## config.mk

```make
export PLATFORM = asap7
export DESIGN_NAME = spike_encoder
export DESIGN_NICKNAME = d
export VERILOG_FILES = /design/src/rtl/spike_encoder.sv
export SDC_FILE = /design/constraint.sdc
export NUM_CORES = 1
export LEC_CHECK = 0
export BUFFER_PORTS_ARGS = -buffer_cell BUFx4_ASAP7_75t_R
export CORE_MARGIN = 1.2
export CORE_UTILIZATION = 59
export CORNER = TC
export DETAILED_ROUTE_END_ITERATION = 6
export GPL_TIMING_DRIVEN = 0
export PLACE_DENSITY = 0.91
export SLEW_MARGIN = 0
export SYNTH_ARGS = -nofsm -noshare
export SYNTH_HDL_FRONTEND = slang
export SYNTH_SLANG_ARGS = --single-unit
export TNS_END_PERCENT = 10
```

## constraint.sdc

```tcl
# times in ps, capacitances in fF
create_clock -name aclk -period 400 [get_ports aclk]
set_input_delay 120 -clock aclk [delete_from_list [all_inputs] [get_ports aclk]]
set_output_delay 120 -clock aclk [all_outputs]
set_load 3 [all_outputs]
```

## src/rtl/spike_encoder.sv

```systemverilog
// Value-to-time spike encoder: owns the gamma phase counter and turns one token
// per gamma cycle into a pulse whose rising edge sits at phase == value.
module spike_encoder #(
  parameter int GAMMA_CYCLE_WIDTH = 16,
  parameter int PULSE_WIDTH       = 8,
  parameter int VAL_W             = $clog2(GAMMA_CYCLE_WIDTH)
) (
  input  logic             aclk,
  input  logic             grst,
  input  logic             in_valid,
  output logic             in_ready,
  input  logic [VAL_W-1:0] in_value,
  input  logic             in_null,
  output logic [VAL_W-1:0] phase,
  output logic             gamma_start,
  output logic             y
);

  // Two spare bits keep value + PULSE_WIDTH from wrapping.
  localparam int AW = VAL_W + 2;

  localparam logic [VAL_W-1:0] PHASE_LAST = VAL_W'(GAMMA_CYCLE_WIDTH - 1);
  localparam logic [AW-1:0]    GAMMA_A    = AW'(GAMMA_CYCLE_WIDTH);
  localparam logic [AW-1:0]    PW_A       = AW'(PULSE_WIDTH);

  typedef struct packed {
    logic             is_null;
    logic [VAL_W-1:0] value;
  } token_t;

  localparam token_t NULL_TOKEN = '{is_null: 1'b1, value: '0};

  logic [VAL_W-1:0] phase_q, phase_d;
  logic             gamma_start_q, gamma_start_d;
  logic             pending_valid_q, pending_valid_d;
  token_t           pending_q, pending_d;
  token_t           active_q, active_d;
  logic             y_q, y_d;

  logic             boundary;
  logic             transfer;
  logic [AW-1:0]    phase_ext;
  logic [AW-1:0]    value_ext;

  assign in_ready = !pending_valid_q && !grst;
  assign transfer = in_valid && in_ready;

  // Explicit wrap rather than a modulo so non-power-of-2 gamma lengths count correctly.
  always_comb begin
    boundary      = (phase_q == PHASE_LAST);
    phase_d       = boundary ? '0 : phase_q + VAL_W'(1);
    gamma_start_d = (phase_d == '0);
  end

  // NOTE: every signal gets its hold value first so no path leaves it unassigned (no latch).
  always_comb begin
    pending_valid_d = pending_valid_q;
    pending_d       = pending_q;
    active_d        = active_q;
    if (boundary) begin
      active_d        = pending_valid_q ? pending_q : NULL_TOKEN;
      pending_valid_d = 1'b0;
    end
    // A transfer in the last phase lands after the commit, so it waits one extra gamma.
    if (transfer) begin
      pending_valid_d = 1'b1;
      pending_d       = '{is_null: in_null, value: in_value};
    end
  end

  // Spike decoded from next-state values so y lines up with the phase output.
  always_comb begin
    phase_ext = AW'(phase_d);
    value_ext = AW'(active_d.value);
    y_d = !active_d.is_null
          && (value_ext < GAMMA_A)
          && (phase_ext >= value_ext)
          && (phase_ext < value_ext + PW_A);
  end

  // NOTE: state is written with non-blocking assignments so every flop samples pre-edge values.
  always_ff @(posedge aclk) begin
    if (grst) begin
      phase_q         <= PHASE_LAST;
      gamma_start_q   <= 1'b0;
      pending_valid_q <= 1'b0;
      pending_q       <= NULL_TOKEN;
      active_q        <= NULL_TOKEN;
      y_q             <= 1'b0;
    end else begin
      phase_q         <= phase_d;
      gamma_start_q   <= gamma_start_d;
      pending_valid_q <= pending_valid_d;
      pending_q       <= pending_d;
      active_q        <= active_d;
      y_q             <= y_d;
    end
  end

  assign phase       = phase_q;
  assign gamma_start = gamma_start_q;
  assign y           = y_q;

endmodule
```

==> results.py, run 1 <==
metrics = {
    "hold_path": {
        "hp-start": "pending_q[4]$_SDFFE_PP1P_",
        "hold_end": "pending_q[4]$_SDFFE_PP1P_",
        "hold_path_depth": 2,
        "hold_class": "flop to flop",
    },
    "routing": {
        "drc_errors": 0,
        "via_per_inst": 5.731,
        "m3_wirelength_um": 88,
        "num_vias": 831,
        "wl_um": 188,
        "wl_m2_um": 82,
        "drt_first_iter_violations": 25,
        "dr_wl_m4_um": 10,
        "drt-pass1-iter-count": 3,
        "detail_route.wl_per_cell_um": 1.297,
        "drtAntennaViolNets": 0,
    },
    "global_route": {
        "grt_max_degree": 11,
        "grt_overflow": 0,
        "first_global_vias": 804,
        "grtUsageTotal_pct": 5.217,
        "grt_pass1_wl_um": 334,
    },
    "clocking": {
        "cts_buffer_depth": 2,
        "cts_tree": "done",
        "clock_latency_ps": 45,
        "cts_resized": 0,
        "cts_root_buffer": "BUFx2",
        "clk_pin_slew_ps": 32,
        "cts_setup_buffers": 0,
        "cts_buffers": 3,
        "cts.sinks": 17,
        "holdBufCountCts": 0,
        "cts_max_level": 1,
    },
    "sta": {
        "fin_skew_ps": 3.474,
        "report.final.slew_viol_count": 0,
        "fmax_mhz": 2694,
        "slew_headroom_pct": 79.91,
        "period_needed_ps": 371.2,
        "rsz0062_at_grt": "false",
        "hold_viol_final": 0,
        "tns_ps": 0,
        "setup_viol": 0,
        "tightest_slew_ps": 64.28,
        "period_share_pct": 92.79,
    },
    "critical_path": {
        "cp_max_fo": 10,
        "r2r_start": "phase[1]$_SDFF_PP1_",
        "arrival_ps": 251,
        "timing.rr.end": "y$_SDFF_PP0_",
        "cp.required_ps": 280,
        "reg2reg_depth": 6,
        "worstPathCellList": "BUFx2 -> INVx1 -> AND2x2 -> BUFx4",
        "slowest_delay_ps": 39,
        "crit_path_end_kind": "output pin",
        "cp-start-kind": "primary input",
        "worstSetupPathType": "primary input to output pin",
        "cpMaxStageDelayCell": "INVx1",
        "r2r_setup_slack_ps": 132,
    },
    "power_and_ir_drop": {
        "p_total_uw": 126.6,
        "vdd_ir_drop_max_mv": 3.169,
        "powerDensity_nw_per_um2": 8441,
        "power_leakage_uw": 0.01326,
    },
    "logic_synthesis": {
        "syn_inst": 96,
        "synth_top_area_share_pct": 40.24,
        "synth-seq-cells": 17,
        "yosysSeqAreaShare_pct": 40.24,
        "synth.area.top_cells": "DFFHQNx1 (40%), NAND2x1 (5.7%), NOR2x1 (5.7%), OA211x2 (5.7%), AND2x2 (5.0%)",
        "synth.distinct_cells": 25,
        "avgSynthCellArea_um2": 0.1283,
        "yosysWarnings": 1,
        "netlist_area_um2": 12.32,
        "syn-num-nets": 104,
        "synth_top_cell_by_area": "DFFHQNx1",
    },
    "final_layout": {
        "layout-drive-gt1-share_pct": 40.71,
        "antenna_cells": 0,
        "fin_area_um2": 15.00,
        "nets": 122,
        "area_growth_pct": 21.78,
        "final_core_utilization_pct": 77.48,
    },
    "place": {
        "place.detailed.hpwl_um": 142.2,
        "io_buffers": 13,
        "gp_congestion": 0.4586,
        "dpl_cell_area_um2": 14.58,
    },
    "die": {
        "ioPinCount": 15,
        "rows": 16,
        "core_area_um2": 19.36,
        "die_w_um": 6.969,
        "die_h_um": 6.969,
        "start_util_pct": 63.63,
        "dieArea_um2": 48.57,
    },
    "run": {
        "maxCapViolations": 0,
    },
    "status": {
        "status": "finished clean",
    },
}
[area by class of cell]
type	count	area, um^2
Multi-Input combinational cell	62	6.313
Sequential cell	17	4.957
Fill cell	103	4.359
Timing Repair Buffer	13	1.327
Tap cell	32	0.9331
Buffer	5	0.5249
Inverter	12	0.5249
Clock buffer	4	0.4228
[sequential cells by signal (all words and copies together), names as in the netlist]
register and cells:
y 1, active_q 5, pending_valid_q 1, pending_q 5
phase 4, gamma_start 1
[metal layers]
metal,share of wire (%),global-route usage [%]
M2,44,11.77
M3,47,9.646
M4,5.3,1.783
M5,3.7,2.352
M6,0,0
M7,0,0
[cell usage after synthesis]
cell type,instances
AND2x2,7
AND2x4,1
AND3x1,2
AND4x1,1
AND5x1,2
AO211x2,1
AO21x1,4
AO221x1,1
AO32x1,1
AOI21x1,3
BUFx2,2
BUFx3,1
BUFx6f,2
DFFHQNx1,17
INVx1,12
NAND2x1,8
NOR2x1,8
OA211x2,6
OA21x2,5
OAI21x1,2
OR2x2,3
OR2x4,1
OR3x1,4
OR4x1,1
XNOR2x1,1
[cells by family (layout without fill, tap and decap cells)]
family	Yosys count	in the layout	synth area share [%]
buffers and inverters	17	34	8.521
XOR/XNOR	1	1	1.420
flip-flops	17	17	40.24
AND/OR/NAND/NOR	38	38	28.40
AO/OA/AOI/OAI	23	23	21.42
[worst max-delay path: cells and delay by family]
family | cells | cell delay (ps)
AND/OR/NAND/NOR | 1 | 32
buffers and inverters | 3 | 97
[per-stage QoR]
step / instances / setup WS, ps / hold slack, ps
2_1_floorplan: 96 / 63.98 / 66.59
3_3_place_gp: 141 / 29.15 / 68.53
3_5_place_dp: 141 / 29.67 / 68.82
4_1_cts: 145 / 29.04 / 68.26
5_1_grt: 145 / 22.79 / 72.17
6_report: 145 / 28.83 / 68.23
[cells in the final DEF, fill, tap and decap left out, types with 2 or more instances in the layout]
cell type  netlist  layout
DFFHQNx1        17      17
AND3x1           2       2
AOI21x1          3       3
AND2x2           7       7
AND5x1           2       2
BUFx4            0      13
NOR2x1           8       8
OR2x2            3       3
OA211x2          6       6
OA21x2           5       5
INVx1           12      12
BUFx2            2       5
OAI21x1          2       2
NAND2x1          8       8
AO21x1           4       4
BUFx6f           2       2
OR3x1            4       4
[power by group]
group / total, uW / switching [uW] / internal [uW]
clock: 34.6 / 16.5 / 18.2
sequential: 57.7 / 3.03 / 54.7
combinational: 34.3 / 17.0 / 17.3
total: 127 / 36.5 / 90.2
[how the worst max path moves through the flow]
stage	from	end	cells after the start
floorplan	grst	in_ready	3
global placement	grst	in_ready	4
detailed placement	grst	in_ready	4
CTS	grst	in_ready	4
global route	grst	in_ready	4
finish	grst	in_ready	4
Note: power is estimated with default switching activity, not from simulation.
==> inputs of run 2 (changes only) <==
RECOVER_POWER = 50   (was default)
==> results.py, run 2 (same netlist as run 1, synthesis figures left out) <==
metrics = {
    "clocking": {
        "holdBufCountCts": 0,
        "cts_tree": "done",
        "cts_root_buffer": "BUFx2",
        "clk_pin_slew_ps": 32,
        "cts_setup_buffers": 0,
        "cts_buffers": 3,
        "cts_resized": 0,
        "clock_latency_ps": 45,
        "cts.sinks": 17,
        "cts_buffer_depth": 2,
        "cts_max_level": 1,
    },
    "place": {
        "io_buffers": 13,
        "place.detailed.hpwl_um": 142.2,
        "gp_congestion": 0.4586,
        "dpl_cell_area_um2": 14.58,
    },
    "hold_path": {
        "hold_class": "flop to flop",
        "hold_end": "pending_q[4]$_SDFFE_PP1P_",
        "hp-start": "pending_q[4]$_SDFFE_PP1P_",
        "hold_path_depth": 2,
    },
    "global_route": {
        "grt_max_degree": 11,
        "grt_pass1_wl_um": 334,
        "first_global_vias": 804,
        "grtUsageTotal_pct": 5.217,
        "grt_overflow": 0,
    },
    "die": {
        "ioPinCount": 15,
        "die_w_um": 6.969,
        "start_util_pct": 63.63,
        "rows": 16,
        "core_area_um2": 19.36,
        "dieArea_um2": 48.57,
        "die_h_um": 6.969,
    },
    "routing": {
        "num_vias": 831,
        "drc_errors": 0,
        "detail_route.wl_per_cell_um": 1.297,
        "drt_first_iter_violations": 21,
        "via_per_inst": 5.731,
        "drt-pass1-iter-count": 3,
        "drtAntennaViolNets": 0,
        "wl_um": 188,
    },
    "status": {
        "status": "finished clean",
    },
    "sta": {
        "tns_ps": 0,
        "rsz0062_at_grt": "false",
        "hold_viol_final": 0,
        "period_needed_ps": 371.4,
        "tightest_slew_ps": 64.65,
        "hold_ws_ps": 68.23,
        "setup_viol": 0,
        "slew_headroom_pct": 79.80,
        "report.final.slew_viol_count": 0,
        "period_share_pct": 92.85,
        "fmax_mhz": 2693,
        "fin_skew_ps": 3.479,
    },
    "final_layout": {
        "nets": 122,
        "antenna_cells": 0,
        "seq_area_um2": 4.957,
        "most-common-layout-cells": "DFFHQNx1 (17), BUFx4 (13), INVx1 (12)",
        "layout-drive-gt1-share_pct": 40.71,
        "multi_input_area_um2": 6.313,
        "fin_area_um2": 14.93,
        "nFillCells": 102,
        "area_growth_pct": 21.18,
        "final_common_cell": "DFFHQNx1",
    },
    "critical_path": {
        "arrival_ps": 251,
        "r2r_setup_slack_ps": 124,
        "r2r_start": "phase[1]$_SDFF_PP1_",
        "cp-start-kind": "primary input",
        "reg2reg_depth": 6,
        "crit_path_end_kind": "output pin",
        "cp_max_fo": 10,
        "cp.required_ps": 280,
        "worstSetupPathType": "primary input to output pin",
        "timing.rr.end": "y$_SDFF_PP0_",
    },
    "power_and_ir_drop": {
        "power_leakage_uw": 0.01310,
        "powerDensity_nw_per_um2": 8425,
        "vdd_ir_drop_max_mv": 3.165,
    },
    "run": {
        "maxCapViolations": 0,
    },
}
[run 2: metrics by stage]
step	cells	power [uW]	setup WS, ps	util, %
6_report	145	125.8	28.60	77.11
3_3_place_gp	141	93.71	29.15	75.30
5_1_grt	145	129.8	22.79	77.11
2_1_floorplan	96	86.71	63.98	-
4_1_cts	145	127.0	29.04	77.48
3_5_place_dp	141	93.96	29.67	75.30
[run 2: worst max path at each step]
stage / start / endpoint / slack [ps] / cells past startpoint
after global placement: grst / in_ready / 29 / 4
after CTS: grst / in_ready / 29 / 4
after global routing: grst / in_ready / 23 / 4
after detailed placement: grst / in_ready / 30 / 4
after floorplan: grst / in_ready / 64 / 3
final: grst / in_ready / 29 / 4
[run 2: power by group]
group / switching (uW) / internal [uW] / leakage [uW] / total, uW
Sequential: 3.03 / 54.7 / 0.00378 / 57.7
Clock: 16.5 / 18.2 / 0.000512 / 34.6
Combinational: 16.9 / 16.6 / 0.00881 / 33.4
[run 2: cell type report]
class / count / share of cell area, %
multi-input combinational: 62 / 42.29
sequential: 17 / 33.20
timing repair buffer: 13 / 8.887
tap: 32 / 6.250
inverter: 12 / 3.516
buffer: 5 / 3.027
clock buffer: 4 / 2.832
[run 2: worst max-delay path, cell delays in order]
cell    delay, ps
BUFx2          30
INVx1          42
AND2x2         31
BUFx4          26
[run 2: routing by layer]
metal | up-vias | GRT usage (%) | wire length (um)
M5 | 0 | 2.352 | 7
M1 | 353 | - | -
M4 | 10 | 1.783 | 10
M3 | 32 | 9.646 | 88
M6 | 0 | 0 | 0
M2 | 436 | 11.77 | 82
M7 | - | 0 | 0
==> inputs of run 3 (changes only) <==
BUFFER_PORTS_ARGS = default   (was -buffer_cell BUFx4_ASAP7_75t_R)
CORE_UTILIZATION = 54   (was 59)
DONT_BUFFER_PORTS = 1   (was default)
PLACE_DENSITY = 0.81   (was 0.91)
clock period = 320 ps   (was 400 ps; I/O delays follow)
==> results.py, run 3 (same netlist as run 1, synthesis figures left out) <==
metrics = {
    "clocking": {
        "cts_buffers": 3,
        "cts_root_buffer": "BUFx2",
        "clock_latency_ps": 46,
        "cts_resized": 0,
        "cts.sinks": 17,
        "cts_max_level": 1,
        "clk_pin_slew_ps": 31,
        "cts_tree": "done",
        "cts_buffer_depth": 2,
        "holdBufCountCts": 0,
        "cts_setup_buffers": 0,
    },
    "global_route": {
        "grt_pass1_wl_um": 343,
        "gr-usage-m2_pct": 10.37,
        "grt_use_m4_pct": 2.129,
        "gr-usage-m3_pct": 10.79,
        "grt_overflow": 0,
        "first_global_vias": 820,
        "grt-busiest-layer": "M3",
        "grt_max_degree": 11,
        "grtUsageTotal_pct": 5.373,
    },
    "die": {
        "start_util_pct": 57.13,
        "dieArea_um2": 51.50,
        "die_h_um": 7.176,
        "die_w_um": 7.176,
        "core_area_um2": 21.56,
        "rows": 17,
        "ioPinCount": 15,
    },
    "power_and_ir_drop": {
        "power_leakage_uw": 0.01121,
        "p_int_uw": 106.5,
        "seqPwrFrac_pct": 47.7,
        "vdd_ir_drop_max_mv": 3.778,
        "p_clk_share_pct": 28.7,
        "switching_power_uw": 44.98,
        "swShare_pct": 29.68,
        "powerDensity_nw_per_um2": 11100,
        "power_frac_comb_pct": 23.6,
    },
    "hold_path": {
        "hold_path_depth": 1,
        "hold_class": "primary input to flop",
    },
    "routing": {
        "via_per_inst": 5.993,
        "drt-pass1-iter-count": 2,
        "wl_um": 194,
        "drt_first_iter_violations": 40,
        "drtAntennaViolNets": 0,
        "drc_errors": 0,
        "detail_route.wl_per_cell_um": 1.448,
        "num_vias": 803,
    },
    "critical_path": {
        "reg2reg_depth": 6,
        "crit_path_end_kind": "output pin",
        "cp_max_fo": 10,
        "cp.required_ps": 224,
        "cp-start-kind": "primary input",
        "arrival_ps": 209,
        "worstSetupPathType": "primary input to output pin",
    },
    "final_layout": {
        "fin_cells": 134,
        "final_common_cell": "DFFHQNx1",
        "antenna_cells": 0,
        "area_growth_pct": 10.77,
        "layout-drive-gt1-share_pct": 33.00,
        "nets": 109,
        "most-common-layout-cells": "DFFHQNx1 (17), INVx1 (12), NAND2x1 (8), NOR2x1 (8)",
        "nFillCells": 117,
    },
    "sta": {
        "period_share_pct": 95.29,
        "report.final.slew_viol_count": 0,
        "tightest_slew_ps": 64.55,
        "period_needed_ps": 304.9,
        "fmax_mhz": 3279,
        "rsz0062_at_grt": "false",
        "setup_viol": 0,
        "slew_headroom_pct": 79.83,
        "tns_ps": 0,
        "fin_skew_ps": 3.411,
        "hold_viol_final": 0,
    },
    "status": {
        "status": "finished clean",
    },
    "place": {
        "gp_congestion": 0.4583,
        "place.detailed.hpwl_um": 145.5,
        "io_buffers": 0,
        "dp_cells": 130,
    },
    "run": {
        "maxCapViolations": 0,
    },
}
run 3: changes by cell type in the layout (fill, tap and decap cells not counted), sizes merged:
cell  before  now
BUF       22    9
run 3: cell type report:
cell class	instances	area (um^2)	area share, %
clock buffer	4	0.4228	3.098
tap	34	0.9914	7.265
inverter	12	0.5249	3.846
buffer	5	0.4374	3.205
multi-input combinational	62	6.313	46.26
sequential	17	4.957	36.32
run 3: path summary, 6_finish.rpt:
kind | slack [ps] | to | from
worst max-delay path | 15 | in_ready | grst
worst min-delay path | 61 | pending_q[0]$_SDFFE_PP0P_ | in_value[0]
worst min register to register | 69 | pending_q[4]$_SDFFE_PP1P_ | pending_q[4]$_SDFFE_PP1P_
worst max register to register | 43 | y$_SDFF_PP0_ | phase[1]$_SDFF_PP1_
run 3: routing by layer:
metal	vias to the layer above	part of all wire, %	routed length, um
M5	0	5.7	11
M6	0	0	0
M7	-	0	0
M3	39	47	91
M4	13	8.8	17
M1	327	-	-
M2	424	39	75
run 3: power groups by stage:
stage | registers, uW | logic (uW) | clock network, uW
floorplan | 74.4 | 34.0 | 0
global placement | 74.8 | 36.5 | 0
detailed placement | 75.0 | 36.9 | 0
CTS | 72.3 | 37.1 | 43.9
global route | 72.7 | 37.7 | 46.4
finish | 72.3 | 35.7 | 43.5
run 3: stage by stage:
step	util, %	cell area [um^2]	worst slack [ps]	hold WS [ps]	total power, uW
after floorplan	-	12.32	31.98	66.59	108.4
after global placement	61.73	13.31	16.01	68.82	111.4
after detailed placement	61.73	13.31	16.33	69.42	111.9
after CTS	63.69	13.73	15.86	60.15	153.3
after global routing	63.29	13.65	9.534	56.25	156.8
final	63.29	13.65	15.07	60.81	151.5
run 3: worst max-delay path, stage by stage:
cell and delay, ps:
BUFx2 31, INVx1 41, AND2x2 38
